===== src/rtl/tft_frame_sequencer.sv =====
// Sequences one TFT frame: CASET/PASET/RAMWR command bytes, then gates width*height pixel transfers.
// Optional inter-frame idle gap is built when TFT_FRAME_DELAY_EN is defined.
module tft_frame_sequencer #(
    parameter logic [7:0] CMD_CASET = 8'h2A,
    parameter logic [7:0] CMD_PASET = 8'h2B,
    parameter logic [7:0] CMD_RAMWR = 8'h2C
) (
    input  logic        clk,
    input  logic        rst,
    input  logic        i_enable,
    input  logic [15:0] i_width,
    input  logic [15:0] i_height,
    input  logic [23:0] i_frame_delay,
    output logic        o_cmd_valid,
    output logic [7:0]  o_cmd_data,
    output logic        o_cmd_dc,
    input  logic        i_cmd_rdy,
    output logic        o_pixel_en,
    input  logic        i_pixel_rdy,
    input  logic        i_pixel_stb,
    output logic        o_frame_done,
    output logic        o_busy,
    output logic [31:0] o_frame_count
);

    typedef enum logic [2:0] {
        ST_IDLE   = 3'd0,
        ST_CMD    = 3'd1,
        ST_STREAM = 3'd2,
        ST_DONE   = 3'd3,
        ST_DELAY  = 3'd4
    } state_t;

    localparam logic [3:0] LAST_IDX = 4'd10;

    state_t      state_r, state_s;
    logic [3:0]  idx_r, idx_s;
    logic [15:0] width_r, width_s;
    logic [15:0] height_r, height_s;
    logic [31:0] total_r, total_s;
    logic [31:0] pix_r, pix_s;
    logic        start_ok_s;
    logic        load_s;
    logic [8:0]  cmd_word_s;
`ifdef TFT_FRAME_DELAY_EN
    logic [23:0] dly_r, dly_s;
`else
    logic        unused_delay_s;
    assign unused_delay_s = ^i_frame_delay;
`endif

    // Command byte table: {dc, data}; window starts at 0 and ends at dimension-1.
    function automatic logic [8:0] cmd_byte(input logic [3:0] idx, input logic [15:0] w,
                                            input logic [15:0] h);
        logic [15:0] wm1;
        logic [15:0] hm1;
        wm1 = w - 16'd1;
        hm1 = h - 16'd1;
        case (idx)
            4'd0:    cmd_byte = {1'b0, CMD_CASET};
            4'd3:    cmd_byte = {1'b1, wm1[15:8]};
            4'd4:    cmd_byte = {1'b1, wm1[7:0]};
            4'd5:    cmd_byte = {1'b0, CMD_PASET};
            4'd8:    cmd_byte = {1'b1, hm1[15:8]};
            4'd9:    cmd_byte = {1'b1, hm1[7:0]};
            4'd10:   cmd_byte = {1'b0, CMD_RAMWR};
            default: cmd_byte = {1'b1, 8'h00};
        endcase
    endfunction

    // Next-state, command index, pixel count and frame-start dimension latching.
    always_comb begin
        state_s    = state_r;
        idx_s      = idx_r;
        pix_s      = pix_r;
        load_s     = 1'b0;
`ifdef TFT_FRAME_DELAY_EN
        dly_s      = dly_r;
`endif
        start_ok_s = i_enable && (i_width != 16'd0) && (i_height != 16'd0);
        case (state_r)
            ST_IDLE: begin
                if (start_ok_s) begin
                    state_s = ST_CMD;
                    load_s  = 1'b1;
                    idx_s   = 4'd0;
                end else begin
                    state_s = ST_IDLE;
                end
            end
            ST_CMD: begin
                if (o_cmd_valid && i_cmd_rdy) begin
                    if (idx_r == LAST_IDX) begin
                        state_s = ST_STREAM;
                        pix_s   = 32'd0;
                    end else begin
                        idx_s = idx_r + 4'd1;
                    end
                end else begin
                    idx_s = idx_r;
                end
            end
            ST_STREAM: begin
                if (i_pixel_stb && i_pixel_rdy && o_pixel_en) begin
                    if (pix_r == total_r - 32'd1) begin
                        state_s = ST_DONE;
                    end else begin
                        pix_s = pix_r + 32'd1;
                    end
                end else begin
                    pix_s = pix_r;
                end
            end
            ST_DONE: begin
`ifdef TFT_FRAME_DELAY_EN
                if (i_enable) begin
                    state_s = ST_DELAY;
                    dly_s   = i_frame_delay;
                end else begin
                    state_s = ST_IDLE;
                end
`else
                if (start_ok_s) begin
                    state_s = ST_CMD;
                    load_s  = 1'b1;
                    idx_s   = 4'd0;
                end else begin
                    state_s = ST_IDLE;
                end
`endif
            end
`ifdef TFT_FRAME_DELAY_EN
            ST_DELAY: begin
                if (dly_r > 24'd1) begin
                    dly_s = dly_r - 24'd1;
                end else if (start_ok_s) begin
                    state_s = ST_CMD;
                    load_s  = 1'b1;
                    idx_s   = 4'd0;
                end else begin
                    state_s = ST_IDLE;
                end
            end
`endif
            default: begin
                state_s = ST_IDLE;
            end
        endcase
        width_s    = load_s ? i_width : width_r;
        height_s   = load_s ? i_height : height_r;
        total_s    = load_s ? (32'(i_width) * 32'(i_height)) : total_r;
        cmd_word_s = cmd_byte(idx_s, width_s, height_s);
    end

    // State, datapath and registered outputs (outputs follow the next state).
    always_ff @(posedge clk) begin
        if (rst) begin
            state_r       <= ST_IDLE;
            idx_r         <= 4'd0;
            width_r       <= 16'd0;
            height_r      <= 16'd0;
            total_r       <= 32'd0;
            pix_r         <= 32'd0;
`ifdef TFT_FRAME_DELAY_EN
            dly_r         <= 24'd0;
`endif
            o_cmd_valid   <= 1'b0;
            o_cmd_data    <= 8'd0;
            o_cmd_dc      <= 1'b0;
            o_pixel_en    <= 1'b0;
            o_frame_done  <= 1'b0;
            o_busy        <= 1'b0;
            o_frame_count <= 32'd0;
        end else begin
            state_r       <= state_s;
            idx_r         <= idx_s;
            width_r       <= width_s;
            height_r      <= height_s;
            total_r       <= total_s;
            pix_r         <= pix_s;
`ifdef TFT_FRAME_DELAY_EN
            dly_r         <= dly_s;
`endif
            o_cmd_valid   <= (state_s == ST_CMD);
            o_cmd_data    <= (state_s == ST_CMD) ? cmd_word_s[7:0] : 8'd0;
            o_cmd_dc      <= (state_s == ST_CMD) ? cmd_word_s[8] : 1'b0;
            o_pixel_en    <= (state_s == ST_STREAM);
            o_frame_done  <= (state_s == ST_DONE);
            o_busy        <= (state_s != ST_IDLE);
            o_frame_count <= (state_s == ST_DONE) ? (o_frame_count + 32'd1) : o_frame_count;
        end
    end

endmodule

===== config.mk =====
export PLATFORM = ihp-sg13g2
export DESIGN_NAME = tft_frame_sequencer
export DESIGN_NICKNAME = d
export VERILOG_FILES = /design/src/rtl/tft_frame_sequencer.sv
export SDC_FILE = /design/constraint.sdc
export NUM_CORES = 1
export LEC_CHECK = 0
export ABC_AREA = 1
export BUFFER_PORTS_ARGS = -buffer_cell sg13g2_buf_2
export CELL_PAD_IN_SITES_DETAIL_PLACEMENT = 1
export CELL_PAD_IN_SITES_GLOBAL_PLACEMENT = 1
export CORE_MARGIN = 20
export CORE_UTILIZATION = 52
export DETAILED_ROUTE_END_ITERATION = 7
export GPL_TIMING_DRIVEN = 0
export HOLD_SLACK_MARGIN = 0.05
export PLACE_DENSITY_LB_ADDON = 0.05
export SLEW_MARGIN = 20
export SYNTH_ARGS = -nofsm -noshare
export SYNTH_HDL_FRONTEND = slang
export SYNTH_SLANG_ARGS = --single-unit

===== constraint.sdc =====
create_clock -name clk -period 9.85 [get_ports clk]
set_clock_uncertainty 0.05 [all_clocks]
set_input_delay 2.4625 -clock clk [delete_from_list [all_inputs] [get_ports clk]]
set_output_delay 2.4625 -clock clk [all_outputs]
set_load 0.01 [all_outputs]

# ---- Word level (Yosys, flattened, before mapping)
# Cells that the tools add are included.
dict set report word_totals {
  reg_bits 148
  in_bits 62
  output_inout_bits 45
  elab_cells 73
}
dict set report classes {
  n_addsub 6
  n_mul 1
  n_eq_ne 18
  mux 20
  bitwise 1
  reduce_logical 14
}
# op n
set ops {}
lappend ops {{$mux 32} 4}
lappend ops {{$add 32x1->32 const B} 2}
lappend ops {{$pmux 32 s2} 1}
lappend ops {{$pmux 9 s7} 1}
lappend ops {{$eq 32x32->1} 1}
lappend ops {{$mul 16x16->32} 1}
lappend ops {{$mux 16} 2}
lappend ops {{$reduce_bool 16->1} 2}
lappend ops {{$sub 16x1->16 const B} 2}
lappend ops {{$sub 32x1->32 const B} 1}
lappend ops {{$eq 4x4->1 const B} 4}
lappend ops {{$eq 3x2->1 const B} 4}
lappend ops {{$mux 3} 4}
lappend ops {{$mux 4} 3}
lappend ops {{$pmux 3 s3} 1}
lappend ops {{$eq 4x3->1 const B} 2}
lappend ops {{$ne 2x2->1 const B} 4}
lappend ops {{$pmux 4 s2} 1}
lappend ops {{$eq 3x1->1 const B} 2}
lappend ops {{$logic_and 1x1->1} 5}
lappend ops {{$reduce_and 5->1} 1}
lappend ops {{$add 4x1->4 const B} 1}
lappend ops {{$eq 4x2->1 const B} 1}
lappend ops {{$logic_not 4->1} 1}
lappend ops {{6 further kinds} 9}

# ---- Longest topological paths before layout
# Gate-level depths: netlist of run 1.
dict set report logic_depth {
  word_depth 8
  mapped_depth 49
  ltp_nobuf 48
}

# ---- Worst setup path before layout of run 1
# OpenSTA, ideal clock, no wires.
dict set report synth_path {
  path_kind {input to register}
  start {input port i_width[3]}
  end {register total_r[30]}
  setup_time_ps 120
  t_arrival_ps 5689
  required_time_ps 9680
  slack_ps 3992
  stages 34
  n_path_buf 2
  cell_sequence {buf_2 buf_1 nand2_1 xor2_1 a21oi_1 xor2_1 xor2_1 xnor2_1 xor2_1 xor2_1 xor2_1 xor2_1 xor2_1 xor2_1 xnor2_1 xor2_1 nor2b_1 nand2_1 nand2_1 nand2_1 nand2_1 nand2_1 nand2_1 nand2_1 nand2_1 nand3_1 nand2_1 nand3_1 nand2_1 nand2_1 nand2_1 nand2_1 nor2b_1 nor2b_1}
}
dict set report synth_via {
  elab_chain_len 5
  word_cells_on_any_way 6
  classes_between {mul (1); mux (2); reduce/logical (3)}
}
# item line
set synth_rtl {}
lappend synth_rtl {{start, declared} 11} ;# input logic [15:0] i_width,
lappend synth_rtl {{branches (longest 5 deep; another with $mul 16x16->32)} -}
lappend synth_rtl {{end signal, assigned} 179} ;# total_r <= total_s;
lappend synth_rtl {{end, declared} 40} ;# logic [31:0] total_r, total_s;
# Several ways; the timed one is not identified.
# A chain may end at the register's enable or synchronous reset.

# ---- Final worst setup path of run 1
dict set report layout_path {
  start {input port i_height[12]}
  end {register o_cmd_data[5]}
}
dict set report layout_via {
  elab_chain_len 7
  word_cells_on_any_way 23
  classes_between {add/sub (2); eq/ne (7); mux (9); bitwise (1); reduce/logical (4)}
}
# item line
set layout_rtl {}
lappend layout_rtl {{start, declared} 12} ;# input logic [15:0] i_height,
lappend layout_rtl {{$reduce_bool 16->1} 80} ;# start_ok_s = i_enable && (i_width != 16'd0) && (i_height != 16'd0);
lappend layout_rtl {{$logic_and 1x1->1} 80}
lappend layout_rtl {{$mux 1} {83, 123}}
lappend layout_rtl {{$mux 1 or $pmux 3 s3 (tied branches)} -}
lappend layout_rtl {{$mux 16 (tied with other cells)} 150} ;# height_s = load_s ? i_height : height_r;
lappend layout_rtl {{$sub 16x1->16 (tied with other cells)} 58} ;# hm1 = h - 16'd1;
lappend layout_rtl {{$pmux 9 s7 or $reduce_or 2->1 (tied branches)} -}
lappend layout_rtl {{end signal, assigned} 185} ;# o_cmd_data <= (state_s == ST_CMD) ? cmd_word_s[7:0] : 8'd0;
lappend layout_rtl {{end, declared} 15} ;# output logic [7:0] o_cmd_data,
# Parallel ways exist; a longest one is shown, timed or not.

==> results of run 1 <==
## final timing paths
path	from	endpoint	slack (ns)	depth (start not counted)
max	i_height[12]	o_cmd_data[5]$_SDFF_PP0_	2.98	32
min	pix_r[2]$_SDFFE_PP0P_	pix_r[2]$_SDFFE_PP0P_	0.26	2
max reg2reg	total_r[0]$_SDFFE_PP0P_	pix_r[11]$_SDFFE_PP0P_	4.87	48
min reg2reg	pix_r[2]$_SDFFE_PP0P_	pix_r[2]$_SDFFE_PP0P_	0.26	2
## cells in the final DEF (no fill, tap or decap), drive strengths merged, types with 141 or more instances in the layout
master	Yosys	layout
nand2	574	574
tiehi	1	147
xor2	216	216
inv	339	352
a21oi	197	197
buf	134	320
xnor2	254	254
nand3	141	141
dfrbpq	147	147
nor2	320	320
## power breakdown
part,switching [mW],internal (mW)
logic,1.45,1.05
clock network,0.223,0.485
registers,0.0260,0.892
total,1.70,2.43
## sequential cells by signal (all words and copies together), names as in the netlist, 2 cells and up
name	flops
o_frame_count	32
pix_r	32
total_r	32
height_r	16
width_r	16
o_cmd_data	8
idx_r	4
state_r	2
## cell type report
class,instances,area share [%]
Buffer,134,3.024
Sequential cell,147,20.27
Tie cell,147,3.003
Timing Repair Buffer,137,3.049
Clock inverter,13,0.1992
Inverter,339,5.256
Clock buffer,49,4.234
Multi-Input combinational cell,2224,60.96
## layer usage
layer / vias to the layer above / global-route usage, % / wire length, um
Metal4: 0 / 0.5187 / 2998
Metal1: 9495 / - / -
Metal3: 384 / 18.98 / 33090
Metal5: - / 0 / 0
Metal2: 8537 / 32.91 / 43980
## metrics by stage
stage	worst slack (ns)	utilization, %	hold WS (ns)
after CTS	2.991	59.51	0.2641
final	2.985	59.51	0.2644
after detailed placement	2.582	56.88	0.2562
after floorplan	3.992	-	0.2314
after global placement	3.179	55.81	0.2442
after global routing	2.562	59.51	0.2859
## tightest hold or removal path, cell delays in order (launching register included)
cell and delay [ns]:
dfrbpq_1 0.18, nor2_1 0.07, nor3_1 0.04
## cell usage after synthesis, types with 2 or more instances
cell type,number,share of area (%)
nand3b_1,2,0.080
nor2b_2,6,0.24
inv_1,335,5.7
a21oi_1,196,5.6
a22oi_1,22,0.75
nor2_2,21,0.72
xnor2_1,254,12
nor3_1,59,1.7
nand2_2,13,0.44
and3_1,3,0.12
nand4_1,16,0.55
a21o_1,30,1.2
buf_2,12,0.34
buf_4,2,0.091
nand3_1,141,4.0
inv_2,2,0.046
buf_8,4,0.30
a221oi_1,2,0.091
nor3_2,8,0.41
nor2_1,299,6.8
xor2_1,216,9.9
dfrbpq_1,147,23
or2_1,8,0.23
nand2b_1,84,2.4
nand2b_2,12,0.55
nor4_1,18,0.62
and2_1,50,1.4
buf_1,116,2.6
o21ai_1,111,3.2
nor2b_1,87,2.5
nand2_1,561,13
## kinds of logic after synthesis
group	share of synthesized area, %
AOI/OAI and AO/OA	10.84
xor gates and xnor gates	21.45
other	0.02282
and+or+nand+nor	35.74
buffers and inverters	9.248
muxes	0.05705
DFF	22.64
==> results_dict.tcl, run 1 <==
set metrics [dict create \
    crit_family "buffers and inverters" \
    num-nets-final 3241 \
    final_cells 3190 \
    hold_viol_final 0 \
    path_class "primary input to flip-flop" \
    crit_fanout 8 \
    cts.htree.levels 5 \
    cp_num_buf_inv 21 \
    grt_pass1_wl_um 124700 \
    drv_slew 0 \
    clkTransAtPathRegs_ns 0.03 \
    drive_gt1_share_pct 5.737 \
    cp_slowest_stage_delay_ns 0.32 \
    vias 18420 \
    drtAntennaViolNets 0 \
    worst_pin_slew_ns 0.3883 \
    io_buffers 49 \
    area_delta_synth_final_pct 11.69 \
    max_slew_margin_pct 84.52 \
    grt_setup_unrepaired "false" \
    syn_inst 2845 \
    arrival_ns 7.06 \
    drc 0 \
    cp_common_cell "buf_1" \
    seq_area_mm2 0.007201 \
    setup_tns_ns 0 \
    die_x_um 287.3 \
    drv_fanout 1 \
    clk_latency_ns 0.38 \
    fp-row-count 64 \
    ios 107 \
    crit_path_top_delay_cell "nor4_1" \
    cap_violations 0 \
    crit_path_end_kind "flip-flop" \
    cts_tree "done" \
    period_share_pct 69.70 \
    fmax_ghz 0.1457 \
    grt_pass1_vias 18710 \
    cts-hold-fix-buffers 0 \
    die_h_um 287.3 \
    first_iter_violations 1056 \
    cts.path.max_buffers 3 \
    initial_core_util_pct 53.29 \
    start_kind "primary input" \
    fin_crit_ns 6.865 \
    antenna_found_initial 0 \
    cts.sinks 147 \
    ys_seq_area_share_pct 22.64 \
    track_usage_pct 12.73 \
    taps 0 \
    yosys_register_bits 147 \
    cp.required_ns 10.05 \
    die_area_mm2 0.08255 \
    routedWlPerCell_um 25.10 \
    cts_buffers 49 \
    drt_pass1_iterations 5 \
    drt-total-wl_um 80070 \
    antenna_cells 0 \
    ctsResizeCount 0 \
    leakage_nw 1285 \
    status "finished, violations left" \
    yosysWarnings 1 \
    avgSynthCellArea_um2 11.18 \
    cts_setup_buffers 0 \
    finalPower_mw 4.127 \
    core-area_mm2 0.05969 \
    gp_congestion 0.4876 \
    ir_drop_v 0.01161 \
    root_buffer "buf_8" \
    netlist_area_mm2 0.03180 \
    ys_types 39 \
    violations "fanout limit" \
    num-fill-cells 4734 \
    place_area_mm2 0.03395 \
    synthFlopType "dfrbpq_1" \
    final_area_mm2 0.03552 \
    setup_viol 0 \
    grt_max_degree 17 \
    p_per_area_mw_per_mm2 116.2 \
    holdCritPathClass "flip-flop to flip-flop" \
    multi_input_area_mm2 0.02165 \
    via_per_inst 5.773 \
    placed_cells_incl_taps 3128 \
    grt_overflow 0 \
    hpwl_um 66670 \
]
Power figures use the tool's default switching activity.
==> inputs of run 2 (changes only) <==
- CORE_UTILIZATION: 52 -> 43
- clock period: 9.85 -> 6.3 ns (I/O delays scaled with it)
==> results_dict.tcl, run 2 (same netlist as run 1, synthesis figures left out) <==
set metrics [dict create \
    status "finished, violations left" \
    violations "fanout limit" \
    die_x_um 312.0 \
    worst_pin_slew_ns 0.3542 \
    cts_tree "done" \
    holdCritPathClass "flip-flop to flip-flop" \
    final_common_cell "nand2_1" \
    io_buffers 49 \
    cts_buffers 49 \
    reg2regPathDepth 48 \
    antenna_found_initial 0 \
    taps 0 \
    worstHoldPathCells 2 \
    arrival_ns 6.07 \
    routedWlPerCell_um 24.45 \
    cts.sinks 147 \
    grt_setup_unrepaired "false" \
    hold_end "pix_r[26]$_SDFFE_PP0P_" \
    reg_top3 "o_frame_count x32, pix_r x32, total_r x32" \
    cts.htree.levels 5 \
    hpwl_um 67130 \
    crit_path_top_delay_cell "nor4_2" \
    drc 0 \
    fmax_ghz 0.1703 \
    r2r_start "total_r[0]$_SDFFE_PP0P_" \
    die_h_um 312.0 \
    cap_violations 0 \
    crit_path_end_kind "flip-flop" \
    max_slew_margin_pct 85.87 \
    num-nets-final 3241 \
    p_per_area_mw_per_mm2 181.3 \
    antenna_cells 0 \
    p_sw_share_pct 41.08 \
    reg2reg_setup_slack_ns 1.40 \
    crit_family "buffers and inverters" \
    core-area_mm2 0.07291 \
    period_share_pct 93.19 \
    p_clk_share_pct 17.1 \
    grt_pass1_vias 18520 \
    leakage_nw 2132 \
    die_area_mm2 0.09732 \
    via_per_inst 5.539 \
    ir_drop_v 0.007512 \
    drtAntennaViolNets 0 \
    mostFrequentLayoutCells "nand2_1, inv_1, nor2_1" \
    fin_crit_ns 5.871 \
    clk_latency_ns 0.38 \
    clkTransAtPathRegs_ns 0.02 \
    drive_gt1_share_pct 6.019 \
    cp_common_cell "buf_1" \
    pwr-share-seq_pct 22.2 \
    gp_congestion 0.4927 \
    vias 17670 \
    setup_viol 0 \
    crit_fanout 8 \
    ios 107 \
    whs_ns 0.2587 \
    final_util_pct 48.77 \
    cts.path.max_buffers 3 \
    area_delta_synth_final_pct 11.80 \
    cp_slowest_stage_delay_ns 0.25 \
    grt_overflow 0 \
    r2r_end "pix_r[11]$_SDFFE_PP0P_" \
    pwr-share-comb_pct 60.6 \
    hp-start "pix_r[26]$_SDFFE_PP0P_" \
    cp_num_buf_inv 21 \
    first_iter_violations 794 \
    path_class "primary input to flip-flop" \
    p_int_mw 3.796 \
    drt_pass1_iterations 4 \
    initial_core_util_pct 43.62 \
    start_kind "primary input" \
    drv_slew 0 \
    grt_max_degree 17 \
    drv_fanout 1 \
    cts_setup_buffers 0 \
    grt_pass1_wl_um 121500 \
    switching_power_mw 2.648 \
    place_area_mm2 0.03395 \
    drt-total-wl_um 78010 \
    root_buffer "buf_8" \
    fp-row-count 71 \
    track_usage_pct 10.44 \
    final_area_mm2 0.03556 \
    cp.required_ns 6.49 \
    hold_viol_final 0 \
]
==> run 2: cell types whose count changed in the layout (fill, tap and decap cells not counted) <==
cell,change
buf_1,-7
buf_2,+7
nor4_1,-2
nor4_2,+2
==> run 2: worst reg2reg max path: cells and delay by family (launching register included) <==
family	cells	stage delay [ns]
and+or+nand+nor	41	3.69
DFF	1	0.22
AOI/OAI and AO/OA	1	0.09
buffers and inverters	6	0.70
==> run 2: what timing repair did <==
action                     in CTS  in global routing
hold buffers                    0                  0
setup endpoints to repair       0                 14
resized for setup               0                  9
==> run 2: how the worst max path moves through the flow <==
stage                  from                        to  slack, ns  cells past startpoint
4_1_cts        i_height[12]  o_cmd_data[5]$_SDFF_PP0_       0.26                     32
3_3_place_gp     i_width[6]  total_r[29]$_SDFFE_PP0P_       0.46                     31
6_report       i_height[12]  o_cmd_data[5]$_SDFF_PP0_       0.43                     32
2_1_floorplan    i_width[3]  total_r[30]$_SDFFE_PP0P_       1.33                     34
3_5_place_dp   i_height[12]  o_cmd_data[5]$_SDFF_PP0_      -0.12                     32
5_1_grt        i_height[12]  o_cmd_data[5]$_SDFF_PP0_       0.02                     32
==> run 2: final cells by class <==
cell class / count / area [um^2]
Inverter: 339 / 1867
Sequential cell: 147 / 7201
Timing Repair Buffer: 137 / 1094
Clock buffer: 49 / 1504
Multi-Input combinational cell: 2224 / 21680
Fill cell: 5731 / 37360
Clock inverter: 13 / 70.76
Tie cell: 147 / 1067
Buffer: 134 / 1076
==> run 2: layer usage <==
layer / part of all wire, % / GRT usage (%) / up-vias / wire (um)
Metal3: 43 / 16.38 / 222 / 33510
Metal1: - / - / 9491 / -
Metal4: 2.3 / 0.06977 / 2 / 1777
Metal5: 0.0038 / 0 / - / 3
Metal2: 55 / 26.35 / 7956 / 42720
==> run 2: power groups by stage <==
stage          registers, mW  clock network (mW)  logic [mW]
6_report                1.43                1.10        3.91
5_1_grt                 1.44                1.16        4.42
4_1_cts                 1.43                1.11        3.94
3_5_place_dp            1.44                   0        3.93
3_3_place_gp            1.44                   0        3.80
2_1_floorplan           1.43                   0        3.12
==> run 2: per-stage QoR <==
| step | instances | power [mW] | setup WS (ns) | setup TNS (ns) |
|---|---|---|---|---|
| after global placement | 3040 | 5.237 | 0.4605 | 0 |
| final | 3190 | 6.446 | 0.4290 | 0 |
| after CTS | 3190 | 6.483 | 0.2611 | 0 |
| after floorplan | 2991 | 4.550 | 1.329 | 0 |
| after detailed placement | 3128 | 5.369 | -0.1157 | -0.8115 |
| after global routing | 3190 | 7.019 | 0.01962 | 0 |
==> inputs of run 3 (changes only) <==
- CORE_UTILIZATION: 43 -> 48
- clock period: 6.3 -> 6.02 ns (I/O delays scaled with it)
==> results_dict.tcl, run 3 (same netlist as run 1, synthesis figures left out) <==
set metrics [dict create \
    grt_setup_unrepaired "false" \
    antenna_cells 0 \
    cts_tree "done" \
    leakage_nw 1620 \
    violations "fanout limit" \
    crit_path_top_delay_cell "buf_1" \
    drv_fanout 1 \
    cts_buffers 49 \
    crit_path_end_kind "flip-flop" \
    num-nets-final 3242 \
    area_delta_synth_final_pct 12.00 \
    period_share_pct 93.21 \
    path_class "primary input to flip-flop" \
    clk_latency_ns 0.38 \
    cts.path.max_buffers 3 \
    drtAntennaViolNets 0 \
    first_iter_violations 847 \
    grt_pass1_wl_um 121300 \
    clkTransAtPathRegs_ns 0.03 \
    reg_top3 "o_frame_count x32, pix_r x32, total_r x32" \
    metal2_length_um 42180 \
    cts.sinks 147 \
    antenna_found_initial 0 \
    holdCritPathClass "flip-flop to flip-flop" \
    setup_viol 0 \
    grt_max_degree 17 \
    die_area_mm2 0.08845 \
    track_usage_pct 11.40 \
    cp_slowest_stage_delay_ns 0.25 \
    taps 0 \
    fmax_ghz 0.1782 \
    cp.required_ns 6.22 \
    grt_overflow 0 \
    arrival_ns 5.81 \
    initial_core_util_pct 48.90 \
    ir_drop_v 0.007066 \
    worst_pin_slew_ns 0.3388 \
    whs_ns 0.2568 \
    fp-row-count 67 \
    cts.htree.levels 5 \
    fin_crit_ns 5.611 \
    wl_metal4_um 2331 \
    drv_slew 0 \
    place_area_mm2 0.03395 \
    cts-hold-fix-buffers 0 \
    mostFrequentLayoutCells "nand2_1, inv_1, nor2_1" \
    grt_pass1_vias 18800 \
    die_x_um 297.4 \
    gp_congestion 0.4930 \
    finalPower_mw 6.782 \
    die_h_um 297.4 \
    cp_common_cell "nand2_1" \
    start_kind "primary input" \
    core-area_mm2 0.06504 \
    crit_fanout 8 \
    max_slew_margin_pct 86.49 \
    drive_gt1_share_pct 6.800 \
    drt_pass1_iterations 6 \
    ios 107 \
    root_buffer "buf_8" \
    io_buffers 49 \
    final_area_mm2 0.03562 \
    vias 18040 \
    hpwl_um 66390 \
    drc 0 \
    routedWlPerCell_um 24.33 \
    p_per_area_mw_per_mm2 190.4 \
    metal3WireLength_um 33110 \
    hold_viol_final 0 \
    status "finished, violations left" \
    drt-total-wl_um 77640 \
    via_per_inst 5.654 \
    cap_violations 0 \
    final_common_cell "nand2_1" \
]
## run 3: layer usage
layer	share of wire (%)	track usage (%)
Metal2	54	28.95
Metal3	43	17.72
Metal4	3.0	0.1061
Metal5	0.014	0
## run 3: stage by stage
stage | setup slack (ns) | std cells | util, % | TNS (ns)
global route | 0.002324 | 3191 | 54.77 | 0
floorplan | 1.119 | 2991 | - | 0
CTS | 0.1139 | 3190 | 54.62 | 0
finish | 0.4086 | 3191 | 54.77 | 0
detailed placement | -0.2697 | 3128 | 52.20 | -3.106
global placement | 0.3011 | 3040 | 51.21 | 0
## run 3: final timing paths
kind                           start                        to  slack, ns  cells past startpoint
max                       i_width[7]  total_r[29]$_SDFFE_PP0P_       0.41                     32
min           pix_r[26]$_SDFFE_PP0P_    pix_r[26]$_SDFFE_PP0P_       0.26                      2
max reg2reg  total_r[0]$_SDFFE_PP0P_    pix_r[11]$_SDFFE_PP0P_       1.06                     48
min reg2reg   pix_r[26]$_SDFFE_PP0P_    pix_r[26]$_SDFFE_PP0P_       0.26                      2
## run 3: power by group
| group | switching (mW) | total (mW) | internal [mW] |
|---|---|---|---|
| combinational | 2.40 | 4.13 | 1.73 |
| sequential | 0.0404 | 1.50 | 1.46 |
| clock | 0.358 | 1.15 | 0.794 |
| total | 2.80 | 6.78 | 3.98 |
## run 3: worst max-delay path: cells and delay by family
kind                   cells  cell delay [ns]
buffers and inverters      4             0.78
XOR/XNOR                  11             1.89
AO/OA/AOI/OAI              2             0.22
AND/OR/NAND/NOR           15             1.39
## run 3: final cells by class
class / count / area, um^2
tie: 147 / 1067
timing repair buffer: 138 / 1139
clock inverter: 13 / 70.76
sequential: 147 / 7201
fill: 5115 / 29420
multi-input combinational: 2224 / 21680
inverter: 339 / 1867
clock buffer: 49 / 1504
buffer: 134 / 1092
## run 3: what timing repair did
| item | CTS | global route |
|---|---|---|
| setup buffers | 0 | 1 |
| setup endpoints to repair | 0 | 16 |
| resized for setup | 0 | 36 |
